===== src/rtl/ame_num_div_if.sv =====
// ============================================================================
// Module   : ame_num_div_if
// Brief    : Init/done handshake and data bundle for the AME dual-lane divider.
// Revision : 1.0 - initial release
// ============================================================================
`default_nettype none

interface ame_num_div_if #(
    parameter int COMP_DATA_BITS = 64,
    parameter int COMP_QUO_BITS  = 32
);
    logic                                    comp_init_i;
    logic                                    comp_busy_o;
    logic                                    comp_done_o;
    logic [$clog2(COMP_DATA_BITS)-1:0]       comp_shift_i;
    logic [$clog2(COMP_DATA_BITS)-1:0]       comp_shift_o;
    logic [3:0][COMP_DATA_BITS-1:0]          comp_data_i;
    logic [1:0][COMP_QUO_BITS-1:0]           comp_quo_o;
    logic [1:0]                              comp_dz_o;
    logic [1:0]                              comp_ovf_o;

    modport master (
        output comp_init_i, comp_shift_i, comp_data_i,
        input  comp_busy_o, comp_done_o, comp_shift_o, comp_quo_o, comp_dz_o, comp_ovf_o
    );

    modport slave (
        input  comp_init_i, comp_shift_i, comp_data_i,
        output comp_busy_o, comp_done_o, comp_shift_o, comp_quo_o, comp_dz_o, comp_ovf_o
    );
endinterface

`default_nettype wire


===== src/rtl/ame_num_div.sv =====
// ============================================================================
// Module   : ame_num_div
// Brief    : Dual-lane restoring signed fixed-point divider (M/D, L/C), fixed
//            latency N+2, saturating output. Define AME_NUM_DIV_ROUND_EN for
//            round-half-away-from-zero instead of truncation.
// Revision : 1.0 - initial release
// ============================================================================
`default_nettype none

module ame_num_div #(
    parameter int COMP_DATA_BITS = 64,
    parameter int COMP_FRAC_BITS = 16,
    parameter int COMP_QUO_BITS  = 32
) (
    input  wire logic        clk_i,
    input  wire logic        rst_i,
    ame_num_div_if.slave     bus
);
    localparam int c_n     = COMP_DATA_BITS + COMP_FRAC_BITS;
    localparam int c_cnt_w = $clog2(c_n);
    localparam int c_sh_w  = $clog2(COMP_DATA_BITS);
    localparam int c_dw    = COMP_DATA_BITS;
    localparam int c_qw    = COMP_QUO_BITS;

    localparam logic [c_n:0]    c_neg_lim = (c_n+1)'(1) << (c_qw - 1);
    localparam logic [c_n:0]    c_pos_lim = c_neg_lim - (c_n+1)'(1);
    localparam logic [c_qw-1:0] c_q_max   = {1'b0, {(c_qw-1){1'b1}}};
    localparam logic [c_qw-1:0] c_q_min   = {1'b1, {(c_qw-1){1'b0}}};

    typedef enum logic [1:0] {
        S_IDLE = 2'd0,
        S_LOAD = 2'd1,
        S_CALC = 2'd2,
        S_FIX  = 2'd3
    } state_t;

    state_t r_state;
    state_t w_state_nxt;

    logic [1:0][c_dw-1:0]   r_num;
    logic [1:0][c_dw-1:0]   r_den;
    logic [1:0][c_dw-1:0]   r_dmag;
    logic [1:0][c_n-1:0]    r_dvd;
    logic [1:0][c_dw:0]     r_rem;
    logic [1:0]             r_sign;
    logic [1:0]             r_dz;
    logic [c_cnt_w-1:0]     r_cnt;
    logic [c_sh_w-1:0]      r_shift_cap;

    logic [1:0][c_qw-1:0]   r_quo;
    logic [1:0]             r_dz_o;
    logic [1:0]             r_ovf_o;
    logic [c_sh_w-1:0]      r_shift_o;
    logic                   r_done;

    logic [1:0][c_dw-1:0]   w_num_mag;
    logic [1:0][c_dw-1:0]   w_den_mag;
    logic [1:0][c_dw+1:0]   w_trial;
    logic [1:0]             w_ge;
    logic [1:0][c_dw:0]     w_rem_nxt;
    logic [1:0][c_n:0]      w_q_mag;
    logic [1:0][c_qw-1:0]   w_q_lo;
    logic [1:0]             w_ovf;
    logic [1:0][c_qw-1:0]   w_quo;

    // Per-lane datapath: lane 1 = M/D (words 3,2), lane 0 = L/C (words 1,0).
    always_comb begin
        for (int l = 0; l < 2; l++) begin
            w_num_mag[l] = r_num[l][c_dw-1] ? -r_num[l] : r_num[l];
            w_den_mag[l] = r_den[l][c_dw-1] ? -r_den[l] : r_den[l];
            w_trial[l]   = {r_rem[l], r_dvd[l][c_n-1]};
            w_ge[l]      = (w_trial[l] >= {2'b00, r_dmag[l]});
            w_rem_nxt[l] = w_ge[l] ? (w_trial[l][c_dw:0] - {1'b0, r_dmag[l]})
                                   : w_trial[l][c_dw:0];
            w_q_mag[l]   = {1'b0, r_dvd[l]};
`ifdef AME_NUM_DIV_ROUND_EN
            if ({r_rem[l], 1'b0} >= {2'b00, r_dmag[l]})
                w_q_mag[l] = w_q_mag[l] + (c_n+1)'(1);
`endif
            w_q_lo[l] = w_q_mag[l][c_qw-1:0];
            w_ovf[l]  = r_sign[l] ? (w_q_mag[l] > c_neg_lim) : (w_q_mag[l] > c_pos_lim);
            if (r_dz[l]) begin
                if (r_num[l] == '0)
                    w_quo[l] = '0;
                else
                    w_quo[l] = r_num[l][c_dw-1] ? c_q_min : c_q_max;
            end else if (w_ovf[l]) begin
                w_quo[l] = r_sign[l] ? c_q_min : c_q_max;
            end else begin
                w_quo[l] = r_sign[l] ? -w_q_lo[l] : w_q_lo[l];
            end
        end
    end

    always_comb begin
        w_state_nxt = r_state;
        case (r_state)
            S_IDLE:  if (bus.comp_init_i) w_state_nxt = S_LOAD;
            S_LOAD:  w_state_nxt = S_CALC;
            S_CALC:  if (r_cnt == '0) w_state_nxt = S_FIX;
            S_FIX:   w_state_nxt = S_IDLE;
            default: w_state_nxt = S_IDLE;
        endcase
    end

    always_ff @(posedge clk_i) begin
        if (rst_i) r_state <= S_IDLE;
        else       r_state <= w_state_nxt;
    end

    always_ff @(posedge clk_i) begin
        if (rst_i) begin
            r_num       <= '0;
            r_den       <= '0;
            r_dmag      <= '0;
            r_dvd       <= '0;
            r_rem       <= '0;
            r_sign      <= '0;
            r_dz        <= '0;
            r_cnt       <= '0;
            r_shift_cap <= '0;
            r_quo       <= '0;
            r_dz_o      <= '0;
            r_ovf_o     <= '0;
            r_shift_o   <= '0;
            r_done      <= 1'b0;
        end else begin
            r_done <= 1'b0;
            case (r_state)
                S_IDLE: begin
                    if (bus.comp_init_i) begin
                        r_num[1]    <= bus.comp_data_i[3];
                        r_den[1]    <= bus.comp_data_i[2];
                        r_num[0]    <= bus.comp_data_i[1];
                        r_den[0]    <= bus.comp_data_i[0];
                        r_shift_cap <= bus.comp_shift_i;
                    end
                end
                S_LOAD: begin
                    for (int l = 0; l < 2; l++) begin
                        r_sign[l] <= r_num[l][c_dw-1] ^ r_den[l][c_dw-1];
                        r_dz[l]   <= (r_den[l] == '0);
                        r_dmag[l] <= w_den_mag[l];
                        r_dvd[l]  <= c_n'(w_num_mag[l]) << COMP_FRAC_BITS;
                        r_rem[l]  <= '0;
                    end
                    r_cnt <= c_cnt_w'(c_n - 1);
                end
                S_CALC: begin
                    // Quotient bits shift into the dividend register as it empties.
                    for (int l = 0; l < 2; l++) begin
                        r_dvd[l] <= {r_dvd[l][c_n-2:0], w_ge[l]};
                        r_rem[l] <= w_rem_nxt[l];
                    end
                    r_cnt <= r_cnt - c_cnt_w'(1);
                end
                S_FIX: begin
                    r_quo     <= w_quo;
                    r_dz_o    <= r_dz;
                    r_ovf_o   <= ~r_dz & w_ovf;
                    r_shift_o <= r_shift_cap;
                    r_done    <= 1'b1;
                end
                default: ;
            endcase
        end
    end

    assign bus.comp_busy_o  = (r_state != S_IDLE);
    assign bus.comp_done_o  = r_done;
    assign bus.comp_quo_o   = r_quo;
    assign bus.comp_dz_o    = r_dz_o;
    assign bus.comp_ovf_o   = r_ovf_o;
    assign bus.comp_shift_o = r_shift_o;

endmodule

`default_nettype wire


===== src/flat_wrapper.sv =====
// flat-port wrapper written by rule: the top's interface ports become plain ports
module ame_num_div_flat 
#(
    parameter int COMP_DATA_BITS = 64,
    parameter int COMP_FRAC_BITS = 16,
    parameter int COMP_QUO_BITS  = 32
)
  (clk_i, rst_i, bus_comp_init_i, bus_comp_shift_i, bus_comp_data_i, bus_comp_busy_o, bus_comp_done_o, bus_comp_shift_o, bus_comp_quo_o, bus_comp_dz_o, bus_comp_ovf_o);
  ame_num_div_if #(.COMP_DATA_BITS(COMP_DATA_BITS), .COMP_QUO_BITS(COMP_QUO_BITS)) bus_i ();
  input  wire logic clk_i;
  input  wire logic rst_i;
  input wire logic [$bits(bus_i.comp_init_i)-1:0] bus_comp_init_i;
  input wire logic [$bits(bus_i.comp_shift_i)-1:0] bus_comp_shift_i;
  input wire logic [$bits(bus_i.comp_data_i)-1:0] bus_comp_data_i;
  output wire logic [$bits(bus_i.comp_busy_o)-1:0] bus_comp_busy_o;
  output wire logic [$bits(bus_i.comp_done_o)-1:0] bus_comp_done_o;
  output wire logic [$bits(bus_i.comp_shift_o)-1:0] bus_comp_shift_o;
  output wire logic [$bits(bus_i.comp_quo_o)-1:0] bus_comp_quo_o;
  output wire logic [$bits(bus_i.comp_dz_o)-1:0] bus_comp_dz_o;
  output wire logic [$bits(bus_i.comp_ovf_o)-1:0] bus_comp_ovf_o;
  assign bus_i.comp_init_i = bus_comp_init_i;
  assign bus_i.comp_shift_i = bus_comp_shift_i;
  assign bus_i.comp_data_i = bus_comp_data_i;
  assign bus_comp_busy_o = bus_i.comp_busy_o;
  assign bus_comp_done_o = bus_i.comp_done_o;
  assign bus_comp_shift_o = bus_i.comp_shift_o;
  assign bus_comp_quo_o = bus_i.comp_quo_o;
  assign bus_comp_dz_o = bus_i.comp_dz_o;
  assign bus_comp_ovf_o = bus_i.comp_ovf_o;
  ame_num_div #(.COMP_DATA_BITS(COMP_DATA_BITS), .COMP_FRAC_BITS(COMP_FRAC_BITS), .COMP_QUO_BITS(COMP_QUO_BITS)) u_core (.clk_i(clk_i), .rst_i(rst_i), .bus(bus_i));
endmodule

===== config.mk =====
export PLATFORM = asap7
export DESIGN_NAME = ame_num_div_flat
export DESIGN_NICKNAME = d
export VERILOG_FILES = /design/src/rtl/ame_num_div_if.sv /design/src/rtl/ame_num_div.sv /design/src/flat_wrapper.sv
export SDC_FILE = /design/constraint.sdc
export NUM_CORES = 2
export LEC_CHECK = 0
export ABC_AREA = 1
export BUFFER_PORTS_ARGS = -buffer_cell BUFx2_ASAP7_75t_R
export CORE_UTILIZATION = 30
export CORNER = BC
export DETAILED_ROUTE_END_ITERATION = 8
export GPL_ROUTABILITY_DRIVEN = 0
export GPL_TIMING_DRIVEN = 0
export SYNTH_ARGS = -nofsm -noshare
export SYNTH_HDL_FRONTEND = slang
export SYNTH_SLANG_ARGS = --single-unit
export TNS_END_PERCENT = 5

===== constraint.sdc =====
# times in ps, capacitances in fF
create_clock -name clk_i -period 641 [get_ports clk_i]
set_clock_uncertainty 5 [all_clocks]
set_input_delay 160.25 -clock clk_i [delete_from_list [all_inputs] [get_ports clk_i]]
set_output_delay 160.25 -clock clk_i [all_outputs]
set_load 0.5 [all_outputs]

# Word level (Yosys, flattened, before mapping)
# Cells that the tools add are included.
# word_totals
register_bits	768
out_inout_bits	76
# classes
n_addsub	9
magnitude_cmp	6
n_eq_ne	5
n_mux	27
bitwise	4
n_reduce_logical	10
# ops
cell	n
two-way mux 32 bit	12
case mux 160 bit (2 select lines)	1
case mux 130 bit (2 select lines)	1
logical NOT 64 bit	4
two-way mux 64 bit	4
negator 64 bit	4
greater-than comparator 80 x 31 -> 1 bit (second input constant)	2
greater-than comparator 80 x 32 -> 1 bit (second input constant)	2
>= comparator 66 x 64 -> 1 bit	2
two-way mux 65 bit	2
subtractor 65 x 64 -> 65 bit	2
negator 32 bit	2
case mux 7 bit (2 select lines)	1
case mux 2 bit (4 select lines)	1
logical NOT 7 bit	1
subtractor 7 x 1 -> 7 bit (second input constant)	1
equality test 2 bit (second input constant)	2
two-way mux 2 bit	2
AND reduction 2 bit	2
nonzero test 2 bit	2
two-way mux 1 bit	3
bitwise AND 2 bit	1
equality test 2 x 1 -> 1 bit (second input constant)	1
logical NOT 2 bit	1
4 further kinds	5

# Longest topological paths before layout
# depth
word_depth	4
depth_mapped	17
depth_no_buf	17

# Worst setup path before layout
# No wires, ideal clock.
# synth_path
path_type	input port to flip-flop
start	input port bus_comp_init_i
end	register u_core.r_den[0] (netlist name)
setup_ps	10.1
arrival_ps	289.2
slack_ps	336.7
cell_stages	6
n_path_buf	3
cell_sequence	AND3x1 > BUFx2 > BUFx2 > BUFx2 > NAND2x1 > OA211x2
# synth_between
elab_chain_cells	1
# synth_lines
element	line	source
start, declared	flat_wrapper.sv:12	input wire logic [$bits(bus_i.comp_init_i)-1:0] bus_comp_init_i;
AND reduction 2 bit (no source line)	-	
end, declared	ame_num_div.sv:41	logic [1:0][c_dw-1:0] r_den;
# Every way passes these cells.
# A chain may end at the register's enable or synchronous reset.

# Worst setup path after layout
# layout_path
start	register u_core.r_state[1]
end	output port bus_comp_busy_o
# layout_between
elab_chain_cells	1
# layout_lines
element	line	source
start, declared	ame_num_div.sv:37	state_t r_state;
start signal, assigned	ame_num_div.sv:108	else r_state <= w_state_nxt;
nonzero test 2 bit	ame_num_div.sv:169	assign bus.comp_busy_o = (r_state != S_IDLE);
end, declared	flat_wrapper.sv:15	output wire logic [$bits(bus_i.comp_busy_o)-1:0] bus_comp_busy_o;
# Every way passes these cells.

==> flow_summary_export.csv <==
group,metric,value,unit
finish,final_common_cell,"INVx1",
finish,nNetsFinal,8171,
setup_path,crit_slowest_cell,"DFFHQNx1",
finish,area_growth,7.708,%
clocking,clkLatencyLatePin,78,ps
placement,place_inst,8456,
finish,mostFrequentLayoutCells,"INVx1 (1,165), NAND2x1 (876), AOI21x1 (848)",
synth,synth_area,864.4,um2
route,drc,0,
timing,relSlewSlack,0.6886,
clocking,cts_resized,0,
floorplan,fp.dieH,55.68,um
synth,ys.flop_type,"DFFHQNx1",
setup_path,cp_common_cell,"BUFx2",
route,wl_per_cell,3.092,um
grt,grt_pass1_vias,59658,
clocking,h-tree-depth,2,
route,dr.pass1.iters,6,
power,power.density,9311,mW/mm2
grt,gr-usage-all-layers,0.09879,
route,wl_m4,2036,um
timing,fmax,2893,MHz
synth,seq_area_frac_synth,0.2591,
setup_path,crit_type,"register to primary output",
grt,grt.overflow.total,0,
clocking,hold_buffers,0,
floorplan,core-area,0.002867,mm2
timing,grt_setup_unrepaired,"false",
timing,slew_violations,0,
flow_run,drv_cap,0,
setup_path,start_kind,"register",
timing,fin_crit,345.6,ps
setup_path,worst-path-buf-inv,2,
synth,yosys_register_bits,768,
grt,grt_first_pass_wirelength,37400,um
placement,numPortBuffers,339,
power,leakagePower,622.0,nW
power,ir_drop,3682,uV
route,first_iter_violations,1120,
synth,post_synth.cell_area_avg,0.1149,um2
route,vias,66052,
clocking,cts_tree,"done",
floorplan,die-width,55.68,um
clocking,post-cts-setup-buffer-count,0,
synth,synth_cells,7521,
timing,setup-tns-final,0,ps
grt,grt_max_degree,26,
timing,hold_ws,37.08,ps
synth,syn-num-nets,7788,
floorplan,fp-row-count,198,
clocking,cts-root-buf,"BUFx16f",
finish,layout-drive-gt1-share,0.2762,
synth,yosys_warnings,1,
clocking,numCtsBuffers,42,
clocking,path_clk_slew,15,ps
clocking,clockBufferDepth,3,
clocking,cts.sinks,768,
finish,design_area,931.0,um2
timing,worst_pin_slew,99.64,ps
timing,final-hold-violation-count,0,
synth,synth_cell_types,45,
floorplan,initial_utilization,0.3015,
floorplan,pin_count,341,
route,viasPerCell,7.741,
finish,antennaDiodeCount,0,
power,power,0.008669,W
setup_path,critPathCaptureType,"primary output",
route,totalWireLength,26390,um
synth,async_flop_share,0,
placement,hpwl,22060,um
setup_path,critPathMaxStageDelay,34,ps
outcome,status,"completed",
route,top_layer,"M6",
placement,postPlaceCellArea,906.5,um2
setup_path,required,476,ps
floorplan,die_area,0.003100,mm2
timing,period_share,0.5392,
setup_path,crit_path_cell_trace,"BUFx2, NAND2x1, BUFx2",
setup_path,cp_max_fo,10,
route,wl_m2,9782,um
route,ant_nets,0,
route,m3_wirelength,13530,um
min_path,hold_class,"register to register",
timing,finalSetupViolCount,0,
finish,instances_no_fill,8533,
setup_path,arrival,180,ps
setup_path,path_delay_family,"buffers and inverters",
[stage by stage]
stage	setup slack, ps	utilization
4_1_cts	288.2	0.3248
3_5_place_dp	248.8	0.3162
2_1_floorplan	336.7	-
6_report	295.4	0.3248
3_3_place_gp	249.8	0.3162
5_1_grt	287.6	0.3248
[report_power, final]
part	leakage [nW]	switching (W)	internal [W]
Combinational	472	0.00286	0.00177
Clock	24.2	0.000724	0.00106
Sequential	125	0.000202	0.00206
[state kept, by name (all words and copies together), names as in the netlist]
signal and flops:
u_core.bus.comp_quo_o 64, u_core.r_cnt 7, u_core.r_num 128, u_core.bus.comp_dz_o 2, u_core.bus.comp_ovf_o 2, u_core.r_sign 2, u_core.r_dvd 160, u_core.r_rem 130
u_core.r_state 2, u_core.r_dmag 128, u_core.r_dz 2, u_core.bus.comp_shift_o 6, u_core.bus.comp_done_o 1, u_core.r_shift_cap 6, u_core.r_den 128
[routing by layer]
layer	vias to the layer above	global-route usage
M2	37084	0.2160
M1	25148	-
M6	0	0
M7	-	0
M5	4	0.02392
M3	3384	0.2172
M4	432	0.01946
[layout make-up]
type / instances / area [um2]
Tap cell: 596 / 17.38
Multi-Input combinational cell: 5216 / 560.4
Clock inverter: 13 / 2.143
Timing Repair Buffer: 339 / 24.71
Fill cell: 13711 / 1936
Clock buffer: 64 / 22.39
Inverter: 1190 / 52.43
Buffer: 347 / 27.57
Sequential cell: 768 / 223.9
[cells in the mapped netlist, types with 24 or more instances]
library cell | instances | area (um2)
AO22x1 | 85 | 11.15
NOR2x1 | 620 | 54.24
XNOR2x2 | 94 | 15.08
NAND3x1 | 49 | 7.859
AOI21x1 | 848 | 98.91
OAI21x1 | 507 | 59.14
NOR2x2 | 29 | 4.228
OA211x2 | 190 | 22.16
OA22x2 | 57 | 8.311
INVx2 | 24 | 1.400
AO21x1 | 421 | 36.83
AND4x1 | 102 | 10.41
OA21x2 | 274 | 27.96
NAND2x1 | 876 | 76.63
DFFHQNx1 | 768 | 223.9
AND3x1 | 149 | 13.03
NAND2x2 | 30 | 4.374
AND2x2 | 337 | 29.48
BUFx2 | 301 | 21.94
XOR2x2 | 310 | 49.72
NOR3x1 | 43 | 6.896
OR4x1 | 33 | 3.368
INVx1 | 1165 | 50.96
OR2x2 | 63 | 5.511
[cells by family (layout without fill, tap and decap cells)]
group,count (synthesis),count (layout),synth area share
AOI/OAI and AO/OA,2404,2404,0.3098
buffers and inverters,1537,1953,0.09255
and+or+nand+nor,2380,2380,0.2581
DFF,768,768,0.2591
adders and majority gates,6,6,0.001080
xor gates and xnor gates,426,426,0.07941
[worst register-to-register path, stage delays in order (launching register included)]
cell      delay, ps
DFFHQNx1         37
BUFx2            23
INVx1            27
NOR2x1           45
NOR2x1           27
INVx1            42
BUFx2            47
BUFx2            40
OAI22x1          23
OA21x2           20
[worst paths after layout]
path,startpoint,end,slack [ps],cells after the start
max,u_core.r_state[1],bus_comp_busy_o,295,3
max reg2reg,u_core.r_state[0],u_core.r_dvd[45],298,9
min,u_core.r_shift_cap[2],u_core.bus.comp_shift_o[2],37,2
min reg2reg,u_core.r_shift_cap[2],u_core.bus.comp_shift_o[2],37,2
Power figures use the tool's default switching activity.
